--- src/rtl/compare_neighbor_pkg.sv ---
// compare_neighbor_pkg
// Shared constants for the 3x3 local-maximum decision cell.
//   WIDTH_DEF     : default unsigned sample width
//   NUM_NEIGHBORS : neighbours compared against the centre sample
package compare_neighbor_pkg;

  localparam int WIDTH_DEF     = 8;
  localparam int NUM_NEIGHBORS = 8;

endpackage

--- src/rtl/compare_neighbor_cmp.sv ---
// neighbor_cmp
// Pass term for one neighbour of the centre sample.
//   centre_i    : centre sample, unsigned
//   neighbour_i : neighbour sample, unsigned
//   res_i       : neighbour's current local-max flag
//   ok_o        : 1 when this neighbour does not disqualify the centre
module neighbor_cmp
  import compare_neighbor_pkg::*;
#(
  parameter int WIDTH = WIDTH_DEF
) (
  input  logic [WIDTH-1:0] centre_i,
  input  logic [WIDTH-1:0] neighbour_i,
  input  logic             res_i,
  output logic             ok_o
);

  // On a tie the centre inherits the neighbour's status, which is what lets
  // plateau non-maximality spread across iterations of the array.
  assign ok_o = (centre_i > neighbour_i) || ((centre_i == neighbour_i) && res_i);

endmodule

--- src/rtl/compare_neighbor.sv ---
// compare_neighbor
// Plateau-aware local-maximum flag for one pixel of a 3x3 neighbourhood.
//   clk          : system clock, rising edge
//   in           : centre sample
//   in_1..in_8   : neighbour samples (order carries no meaning)
//   res_1..res_8 : neighbours' current local-max flags
//   out          : registered local-max flag, 1 cycle after inputs
//   rst          : synchronous active-high reset, clears out
// Port names and order are fixed by the surrounding pixel array, which
// connects cells positionally; rst is appended last.
module compare_neighbor
  import compare_neighbor_pkg::*;
#(
  parameter int WIDTH = WIDTH_DEF
) (
  input  logic             clk,
  input  logic [WIDTH-1:0] in,
  input  logic [WIDTH-1:0] in_1,
  input  logic [WIDTH-1:0] in_2,
  input  logic [WIDTH-1:0] in_3,
  input  logic [WIDTH-1:0] in_4,
  input  logic [WIDTH-1:0] in_5,
  input  logic [WIDTH-1:0] in_6,
  input  logic [WIDTH-1:0] in_7,
  input  logic [WIDTH-1:0] in_8,
  input  logic             res_1,
  input  logic             res_2,
  input  logic             res_3,
  input  logic             res_4,
  input  logic             res_5,
  input  logic             res_6,
  input  logic             res_7,
  input  logic             res_8,
  output logic             out,
  input  logic             rst
);

  logic [WIDTH-1:0]         nb [NUM_NEIGHBORS];
  logic [NUM_NEIGHBORS-1:0] res_v;
  logic [NUM_NEIGHBORS-1:0] ok;
  logic                     out_d;
  logic                     out_q;

  assign nb[0] = in_1;
  assign nb[1] = in_2;
  assign nb[2] = in_3;
  assign nb[3] = in_4;
  assign nb[4] = in_5;
  assign nb[5] = in_6;
  assign nb[6] = in_7;
  assign nb[7] = in_8;

  assign res_v = {res_8, res_7, res_6, res_5, res_4, res_3, res_2, res_1};

  for (genvar g = 0; g < NUM_NEIGHBORS; g++) begin : g_cmp
    neighbor_cmp #(.WIDTH(WIDTH)) u_cmp (
      .centre_i    (in),
      .neighbour_i (nb[g]),
      .res_i       (res_v[g]),
      .ok_o        (ok[g])
    );
  end

  assign out_d = &ok;

  always_ff @(posedge clk) begin
    if (rst) begin
      out_q <= 1'b0;
    end else begin
      out_q <= out_d;
    end
  end

  assign out = out_q;

endmodule

--- config.mk ---
export PLATFORM = ihp-sg13g2
export DESIGN_NAME = compare_neighbor
export DESIGN_NICKNAME = d
export VERILOG_FILES = /design/src/rtl/compare_neighbor_pkg.sv /design/src/rtl/compare_neighbor_cmp.sv /design/src/rtl/compare_neighbor.sv
export SDC_FILE = /design/constraint.sdc
export NUM_CORES = 1
export LEC_CHECK = 0
export BUFFER_PORTS_ARGS = -buffer_cell sg13g2_buf_2
export CAP_MARGIN = 0
export CORE_UTILIZATION = 40
export DETAILED_ROUTE_END_ITERATION = 6
export GPL_TIMING_DRIVEN = 0
export PLACE_DENSITY_LB_ADDON = 0.3
export SLEW_MARGIN = 20
export SYNTH_ARGS = -nofsm -noshare
export SYNTH_HDL_FRONTEND = slang
export SYNTH_SLANG_ARGS = --single-unit
export TNS_END_PERCENT = 50
--- constraint.sdc ---
create_clock -name clk -period 1.32 [get_ports clk]
set_clock_uncertainty 0.2 [all_clocks]
set_input_delay 0.132 -clock clk [delete_from_list [all_inputs] [get_ports clk]]
set_output_delay 0.132 -clock clk [all_outputs]
set_load 0.005 [all_outputs]
==> impl_results.md, run 1 <==
- RSZ-0062 raised after global routing: true
- Initial Util: 41.6%
- Syn Area/Cell: 10.8 um2
- Post-Route WL: 9.58 mm
- Fillers: 430
- Max-Cap Viols: 0
- DIE HEIGHT: 121 um
- Routed Metal3 length: 4.14 mm
- Signal arrival time at the worst endpoint: 1.10 ns
- Req. time, crit path: 0.97 ns
- Layout cell share with drive strength beyond 1: 31.5%
- Hold endpoint: out
- Register share of total power: 7.5%
- Compound-Gate Fraction of Synth Area: 23.3%
- Max-slew headroom: 91.1%
- Final Hold Vio Count: 0
- Die W: 121 um
- DRT antenna net count: 0
- Synthesized Nets: 358
- Setup Viol. Count Final: 1
- GP Congestion: 0.526
- Tapcells: 0
- P_sw: 0.000237 W
- Crit-path max FO: 6
- Outcome: finished with violations
- Die area: 14,700 um2
- Combinational gate power: 0.000513 W
- Minimum clock period after layout: 1.45 ns
- Xor-xnor portion of the synthesized cell area: 19.0%
- Metal4 wire len: 462 um
- CP Capture Type: flip-flop
- Least-Margin Pin Slew: 0.224 ns
- Share of the synthesized area in the top cell type: 11.7%
- Hold WC Path Type: flip-flop to output pin
- Grt total ovfl: 0
- DR pass1 iterations: 4
- Area delta synth->final: 40.6%
- Port-buffer cells: 77
- GRT Total Usage: 8.77%
- Area leader, netlist: xor2_1
- HPWL Detailed: 8.10 mm
- Maximum number of pins on one net before global-route repair: 9
- FP Rows: 22
- Maximum clock frequency: 0.691 GHz
- P per Cell Area: 133 nW/um2
- Startpoint Class: input pin
- Largest cells by area after synthesis: xor2_1 12%, o21ai_1 9.8%, nor2b_1 8.2%, xnor2_1 7.3%, nand2b_1 4.9%
- Violated checks: setup timing
- Footprint of the multi-input gates: 2540 um2
- Util after Layout: 58.5%
- Fin nets: 459
- Max-fanout violation count: 0
- Core Box Area: 7150 um2
- Drt drc: 0
- Ys flop type: dfrbpq_1
- Cell-internal power: 0.000317 W
- Seq cells post-synth: 1
- Hold path start: out$_SDFF_PP0_
- Mapped Cells: 276
- Sequential cell power: 0.0000416 W
- CTS clock-pin slew for the worst setup and hold paths: 0 ns
- Post-synthesis sequential area ratio: 1.65%
- Yosys warnings: 1
- Vias: 2,247
- Antenna violations before repair: 0
- Vias in the first global route: 2,330
- First-pass GRT wire length: 14.9 mm
- Multiplexer share of the synthesized area: 0%
- Max layer used: Metal4
- Logic pwr share: 92.5%
- Via-to-Cell Ratio: 5.99
- Metal2 WL: 4.99 mm
- # IOs: 83
- Antenna cells: 0
- Max reg flops: 1
- Library cells used by synthesis: 35
- Simple-Gate Fraction of Synth Area: 41.9%
- Worst slack, placed: -0.569 ns
- Cell Area, Synth: 2970 um2
- Critical path class: input pin to flip-flop
- Average wire per standard cell: 25.6 um
- Top Consumer: combinational logic
- Main combinational cell family by area after synthesis: simple AND/OR/NAND/NOR gates
- Final slew viol count: 0
- Maximum VDD drop: 1.33 mV
- Fin worst setup slack: -0.128 ns
- Period utilisation layout: 110%
- Storage cell area: 49.0 um2
- Iter 0 DRT Violations: 126
- Sw frac: 42.8%
- Static Leak: 214 nW
- Hold depth: 1
worst max-delay path by stage:
| stage | start | end | slack (ns) |
|---|---|---|---|
| 2_1_floorplan | in[2] | out$_SDFF_PP0_ | 0.03 |
| 3_3_place_gp | in[5] | out$_SDFF_PP0_ | -0.29 |
| 3_5_place_dp | in[3] | out$_SDFF_PP0_ | -0.57 |
| 4_1_cts | in[5] | out$_SDFF_PP0_ | -0.12 |
| 5_1_grt | in[5] | out$_SDFF_PP0_ | -0.21 |
| 6_report | in[5] | out$_SDFF_PP0_ | -0.13 |
area by class of cell:
| class | count | share of cell area, % |
|---|---|---|
| multi-input combinational | 240 | 60.8 |
| sequential | 1 | 1.17 |
| timing repair buffer | 99 | 26.9 |
| inverter | 21 | 2.99 |
| buffer | 13 | 8.03 |
| tie | 1 | 0.174 |
stage by stage:
| stage | power, W | hold slack (ns) | setup TNS (ns) | instance area, um2 | std cells |
|---|---|---|---|---|---|
| 3_5_place_dp | 0.000484 | 0.156 | -0.569 | 3750 | 364 |
| 6_report | 0.000555 | 0.153 | -0.128 | 4180 | 375 |
| 4_1_cts | 0.000540 | 0.156 | -0.125 | 4130 | 375 |
| 5_1_grt | 0.000599 | 0.161 | -0.211 | 4180 | 375 |
| 3_3_place_gp | 0.000469 | 0.155 | -0.285 | 3670 | 353 |
| 2_1_floorplan | 0.000313 | 0.0871 | 0 | 2970 | 276 |
repair_timing:
action / CTS / global route
setup endpoints to repair: 1 / 1
setup buffers: 11 / 0
resized for setup: 42 / 6
hold buffers: 0 / 0
pin swaps: 15 / 8
worst max-delay path, stage by stage:
cell and delay, ns:
buf_16 0.05, buf_16 0.06, buf_16 0.06, nor2b_2 0.03, a221oi_1 0.19, nand3_1 0.15
nor4_2 0.14, nand4_1 0.15, nor4_2 0.13
layout by cell type, fill, tap and decap left out, types with 12 or more instances in the layout:
| cell type | count |
|---|---|
| a21oi_1 | 15 |
| buf_2 | 76 |
| buf_8 | 14 |
| inv_1 | 17 |
| nand2_1 | 16 |
| nand2b_1 | 16 |
| nor2_1 | 20 |
| nor2b_1 | 25 |
| nor3_1 | 12 |
| o21ai_1 | 32 |
| xnor2_1 | 15 |
| xor2_1 | 24 |
Yosys cell counts, types with 2 or more instances:
master,count
nand4_1,7
nand3_1,9
buf_4,5
nand2_1,16
nor4_1,11
inv_1,18
buf_8,5
nor3_1,13
a22oi_1,9
or4_1,3
inv_2,2
xor2_1,24
nand2b_1,16
nor2_1,20
a21oi_1,15
o21ai_1,32
a221oi_1,9
buf_16,2
nor4_2,2
nor2b_1,27
a21o_1,3
xnor2_1,15
metal layers:
metal	GRT usage, %	up-vias
Metal5	0	-
Metal4	0.582	0
Metal3	13.4	87
Metal2	22.2	996
Metal1	-	1164
power groups by stage:
stage | combinational (W) | sequential [W] | clock, W
3_5_place_dp | 0.000443 | 0.0000416 | 0
3_3_place_gp | 0.000427 | 0.0000416 | 0
2_1_floorplan | 0.000272 | 0.0000416 | 0
4_1_cts | 0.000498 | 0.0000416 | 0
5_1_grt | 0.000557 | 0.0000416 | 0
logic make-up after synthesis:
family | Yosys count
and+or+nand+nor | 133
buffers and inverters | 34
other | 1
DFF | 1
AOI/OAI and AO/OA | 68
xor gates and xnor gates | 39
No activity file was read; power rests on OpenSTA's default activity.
==> run 2: changes to the inputs <==
--- a/config.mk
+++ b/config.mk
@@ -9,7 +9,6 @@
 export CAP_MARGIN = 0
 export CORE_UTILIZATION = 40
 export DETAILED_ROUTE_END_ITERATION = 6
-export GPL_TIMING_DRIVEN = 0
 export PLACE_DENSITY_LB_ADDON = 0.3
 export SLEW_MARGIN = 20
 export SYNTH_ARGS = -nofsm -noshare
==> run 2 against run 1 <==
  * The run still ends with setup timing unresolved
  * Via count rose by 5.5%
  * Largest power group unchanged
  * Maximum frequency is 0.43% lower
  * Largest cell class unchanged
  * Flip-flop and latch count unchanged
  * Design area grew 7.4%
  * Combinational power rose by 4%
  * Setup slack lost 0.0063 ns
==> impl_results.md, run 2 (same netlist as run 1, synthesis figures left out) <==
- Vias in the first global route: 2,392
- Hold_buf cts: 0
- Port-buffer cells: 82
- Tapcells: 0
- Fin nets: 514
- Metal2 WL: 5.15 mm
- Most frequent cells in the layout: 83 x buf_2, 62 x buf_1, 32 x o21ai_1
- Signal arrival time at the worst endpoint: 1.12 ns
- Register share of total power: 7.3%
- Max stage delay on crit path: 0.16 ns
- Fin worst setup slack: -0.134 ns
- Hold path start: out$_SDFF_PP0_
- First-pass GRT wire length: 14.5 mm
- Maximum VDD drop: 1.17 mV
- Final Instance Area: 4490 um2
- P per Cell Area: 128 nW/um2
- Via-to-Cell Ratio: 5.51
- Dpl cell area: 4160 um2
- Most common cell after layout, fill and taps aside: buf_2
- Startpoint Class: input pin
- Maximum clock frequency: 0.688 GHz
- Hold WC Path Type: flip-flop to output pin
- Hold endpoint: out
- CP Capture Type: flip-flop
- Static Leak: 193 nW
- Average wire per standard cell: 21.8 um
- Logic pwr share: 92.7%
- Top cell family by delay on the critical path: simple AND/OR/NAND/NOR gates
- GRT Total Usage: 8.43%
- Max reg flops: 1
- Iter 0 DRT Violations: 107
- Placed insts: 422
- Core Box Area: 7150 um2
- Layout cell share with drive strength beyond 1: 28.1%
- DRT antenna net count: 0
- Top Consumer: combinational logic
- Critical path class: input pin to flip-flop
- Drt drc: 0
- Violated checks: setup timing
- Crit-path max FO: 5
- Final non-filler cell total: 430
- FP Rows: 22
- Metal4 wire len: 274 um
- Initial Util: 41.6%
- Outcome: finished with violations
- Area delta synth->final: 50.9%
- DIE HEIGHT: 121 um
- Req. time, crit path: 0.98 ns
- P_sw: 0.000242 W
- Least-Margin Pin Slew: 0.186 ns
- Setup Viol. Count Final: 1
- DR pass1 iterations: 4
- Minimum clock period after layout: 1.45 ns
- RSZ-0062 raised after global routing: true
- Period utilisation layout: 110%
- Crit path buf inv count: 2
- Post-Route WL: 9.36 mm
- GP Congestion: 0.521
- Max-slew headroom: 92.6%
- Hold depth: 1
- Vias: 2,370
- Final slew viol count: 0
- Combinational gate power: 0.000532 W
- HPWL Detailed: 8.16 mm
- Max-Cap Viols: 0
- Crit-path slowest cell: nand3_1
- Die W: 121 um
- # IOs: 83
- Maximum number of pins on one net before global-route repair: 9
- Sw frac: 42.1%
- CTS clock-pin slew for the worst setup and hold paths: 0 ns
- Die area: 14,700 um2
- Cell-internal power: 0.000332 W
- Final Hold Vio Count: 0
- Crit-path cells: buf_16, buf_1, xor2_1, nor2_1, nand3_1, a221oi_1, nor3_1, nand2b_1, nor4_2
- Grt total ovfl: 0
- Sequential cell power: 0.0000416 W
- Max-fanout violation count: 0
- Antenna cells: 0
- Routed Metal3 length: 3.94 mm
- Antenna violations before repair: 0
## run 2: timing repair
| item | CTS | global route |
|---|---|---|
| endpoints found under the setup margin | 1 | 1 |
| cloned | 0 | 0 |
| setup buffers | 5 | 3 |
| gates resized for setup | 22 | 12 |
| pin swaps | 22 | 17 |
## run 2: stage by stage
step                      power (W)  utilization, %  setup WS [ns]  hold WS, ns  setup TNS, ns
after floorplan            0.000313               -         0.0326       0.0871              0
final                      0.000574            62.8         -0.134        0.171         -0.134
after global placement     0.000512            58.2        -0.0954        0.168        -0.0954
after global routing       0.000622            62.8         -0.181        0.179         -0.181
after detailed placement   0.000519            58.2         -0.128        0.168         -0.128
after CTS                  0.000550            61.2        -0.0506        0.169        -0.0506
## run 2: metal layers
metal,vias to the layer above,track usage (%),share of wire (%)
Metal5,-,0,0
Metal1,1279,-,-
Metal2,1031,21.6,55
Metal4,0,0.0323,2.9
Metal3,60,13.0,42
## run 2: power groups by stage
| stage | registers, W | logic, W | clock network, W |
|---|---|---|---|
| 2_1_floorplan | 0.0000416 | 0.000272 | 0 |
| 3_3_place_gp | 0.0000416 | 0.000470 | 0 |
| 3_5_place_dp | 0.0000416 | 0.000478 | 0 |
| 4_1_cts | 0.0000416 | 0.000509 | 0 |
| 5_1_grt | 0.0000416 | 0.000580 | 0 |
## run 2: worst max path at each step
stage,depth (start not counted),to,slack (ns),start
after floorplan,8,out$_SDFF_PP0_,0.03,in[2]
after global placement,8,out$_SDFF_PP0_,-0.1,in[5]
after detailed placement,8,out$_SDFF_PP0_,-0.13,in[5]
after CTS,9,out$_SDFF_PP0_,-0.05,in[3]
after global routing,9,out$_SDFF_PP0_,-0.18,in[2]
final,9,out$_SDFF_PP0_,-0.13,in[2]
## run 2: area by class of cell
class                      instances  area (um2)
timing repair buffer             167        1770
inverter                          21         134
tie                                1        7.26
sequential                         1        49.0
fill                             436        2660
multi-input combinational        240        2530
==> run 3: changes to the inputs <==
--- a/config.mk
+++ b/config.mk
@@ -5,11 +5,13 @@
 export SDC_FILE = /design/constraint.sdc
 export NUM_CORES = 1
 export LEC_CHECK = 0
+export ABC_AREA = 1
 export BUFFER_PORTS_ARGS = -buffer_cell sg13g2_buf_2
 export CAP_MARGIN = 0
 export CORE_UTILIZATION = 40
 export DETAILED_ROUTE_END_ITERATION = 6
 export PLACE_DENSITY_LB_ADDON = 0.3
+export SKIP_LAST_GASP = 1
 export SLEW_MARGIN = 20
 export SYNTH_ARGS = -nofsm -noshare
 export SYNTH_HDL_FRONTEND = slang
==> run 3 against run 2 <==
  * The run now ends clean
  * Final cell count grew 12%
  * Sequential share of layout area grew 0.086 points
  * Utilization shrank 8.3 points
  * Highest routed layer unchanged
  * Worst hold slack lost 0.0047 ns
==> impl_results.md, run 3 <==
- Maximum VDD drop: 3.15 mV
- Port-buffer cells: 82
- Mapped Cells: 383
- Main combinational cell family by area after synthesis: simple AND/OR/NAND/NOR gates
- DR pass1 iterations: 4
- Drt drc: 0
- Antenna violations before repair: 0
- Vias in the first global route: 2,321
- Crit path buf inv count: 2
- Req. time, crit path: 1.00 ns
- Die area: 15,200 um2
- Minimum clock period after layout: 1.26 ns
- Max-Cap Viols: 0
- Share of the synthesized area in the top cell type: 38.6%
- Fillers: 511
- Xor-xnor portion of the synthesized cell area: 1.39%
- Layout cell share with drive strength beyond 1: 29.2%
- Worst Setup SP: in[5]
- Startpoint Class: input pin
- # IOs: 83
- Cell-internal power: 0.000261 W
- Post-synthesis sequential area ratio: 1.57%
- Maximum clock frequency: 0.794 GHz
- Least-Margin Pin Slew: 0.173 ns
- Post-Route WL: 8.60 mm
- GRT Total Usage: 7.29%
- DRT antenna net count: 0
- Average wire per standard cell: 17.9 um
- Setup Viol. Count Final: 0
- Grt total ovfl: 0
- Metal4 wire len: 184 um
- Hold depth: 1
- Final slew viol count: 0
- Initial Util: 40.9%
- Max reg flops: 1
- Iter 0 DRT Violations: 90
- Logic pwr share: 91.7%
- Metal2 WL: 4.78 mm
- Register share of total power: 8.3%
- Top cell family by delay on the critical path: simple AND/OR/NAND/NOR gates
- Most common cell after layout, fill and taps aside: nand2_1
- Max-fanout violation count: 0
- Multiplexer share of the synthesized area: 0%
- Synth top cells by count: 166 x nand2_1, 56 x inv_1, 48 x nor2_1
- Sw frac: 47.8%
- Seq cells post-synth: 1
- Final Hold Vio Count: 0
- CTS clock-pin slew for the worst setup and hold paths: 0 ns
- Dpl cell area: 3770 um2
- Sequential cell power: 0.0000415 W
- Crit-path max FO: 8
- P_sw: 0.000239 W
- Top Consumer: combinational logic
- Area leader, netlist: nand2_1
- Static Leak: 235 nW
- Combinational gate power: 0.000458 W
- Synthesized Nets: 465
- Library cells used by synthesis: 24
- CP Capture Type: flip-flop
- Vias: 2,278
- Hold WC Path Type: flip-flop to output pin
- CP Depth: 12
- Outcome: completed
- Core Box Area: 7640 um2
- Placed insts: 472
- Crit-path cells: buf_4, inv_4, nand2_1, nand2_2, nor2_2, nand3_1, nor2b_2, nor2_2, nand2_2, nor2_2, nand2_2, nor2_2
- P per Cell Area: 120 nW/um2
- Die W: 123 um
- Most frequent cells in the layout: 151 x nand2_1, 79 x buf_2, 55 x inv_1
- Maximum number of pins on one net before global-route repair: 9
- Via-to-Cell Ratio: 4.75
- DIE HEIGHT: 123 um
- Signal arrival time at the worst endpoint: 0.94 ns
- Crit-path slowest cell: nor2b_2
- Max-slew headroom: 93.1%
- First-pass GRT wire length: 13.3 mm
- GP Congestion: 0.520
- Period utilisation layout: 95.5%
- CP endpoint: out$_SDFF_PP0_
- Simple-Gate Fraction of Synth Area: 68.9%
- Ys flop type: dfrbpq_1
- Max stage delay on crit path: 0.11 ns
- Antenna cells: 0
- Compound-Gate Fraction of Synth Area: 8.60%
- Largest cells by area after synthesis: nand2_1 39%, nor2_1 11%, inv_1 9.8%, nand2b_1 6.1%, buf_8 5.3%
- Final Instance Area: 4160 um2
- Routed Metal3 length: 3.63 mm
- Area delta synth->final: 33.2%
- HPWL Detailed: 7.64 mm
- Final non-filler cell total: 480
- Fin nets: 564
- Most common cell in the netlist: nand2_1
- Yosys warnings: 1
- Tapcells: 0
- Syn Area/Cell: 8.15 um2
- Top cell by count, worst path: nor2_2
- Cell Area, Synth: 3120 um2
- FP Rows: 23
- Critical path class: input pin to flip-flop
-- run 3: area by class of cell --
class | instances | area, um2 | share of cell area [%]
inverter | 63 | 415 | 9.99
multi-input combinational | 309 | 2570 | 61.9
sequential | 1 | 49.0 | 1.18
tie | 1 | 7.26 | 0.174
timing repair buffer | 106 | 1110 | 26.8
-- run 3: metal layers --
metal / track usage (%) / part of all wire, %
Metal5: 0 / 0
Metal3: 11.3 / 42
Metal4: 0.154 / 2.1
Metal2: 18.6 / 56
-- run 3: worst min-delay path by stage --
stage	from	endpoint	slack, ns
after global routing	out$_SDFF_PP0_	out	0.18
after CTS	out$_SDFF_PP0_	out	0.17
final	out$_SDFF_PP0_	out	0.17
after detailed placement	out$_SDFF_PP0_	out	0.17
after global placement	out$_SDFF_PP0_	out	0.17
after floorplan	out$_SDFF_PP0_	out	0.09
-- run 3: power groups by stage --
stage / clock network [W] / logic (W) / registers [W]
2_1_floorplan: 0 / 0.000262 / 0.0000415
3_5_place_dp: 0 / 0.000395 / 0.0000415
5_1_grt: 0 / 0.000513 / 0.0000415
4_1_cts: 0 / 0.000399 / 0.0000415
3_3_place_gp: 0 / 0.000384 / 0.0000415
-- run 3: logic make-up after synthesis --
family,Yosys count
compound gates,29
xor+xnor,3
buf+inv,72
flops,1
other cells,1
simple gates,277
-- run 3: what timing repair did --
action	in CTS	in global routing
hold buffers	0	0
setup endpoints to repair	1	1
endpoints found under the hold margin	0	0
pin swaps	0	17
gates resized for setup	4	59
setup buffers	0	8
-- run 3: metrics by stage --
| step | utilization, % | hold slack (ns) | TNS [ns] | power, W | setup slack (ns) |
|---|---|---|---|---|---|
| floorplan | - | 0.0871 | 0 | 0.000304 | 0.171 |
| global placement | 49.4 | 0.171 | 0 | 0.000426 | 0.0168 |
| detailed placement | 49.4 | 0.170 | -0.0200 | 0.000436 | -0.0200 |
| CTS | 49.6 | 0.171 | 0 | 0.000440 | 0.00248 |
| global route | 54.5 | 0.180 | -0.0463 | 0.000554 | -0.0463 |
| finish | 54.5 | 0.167 | 0 | 0.000500 | 0.0600 |
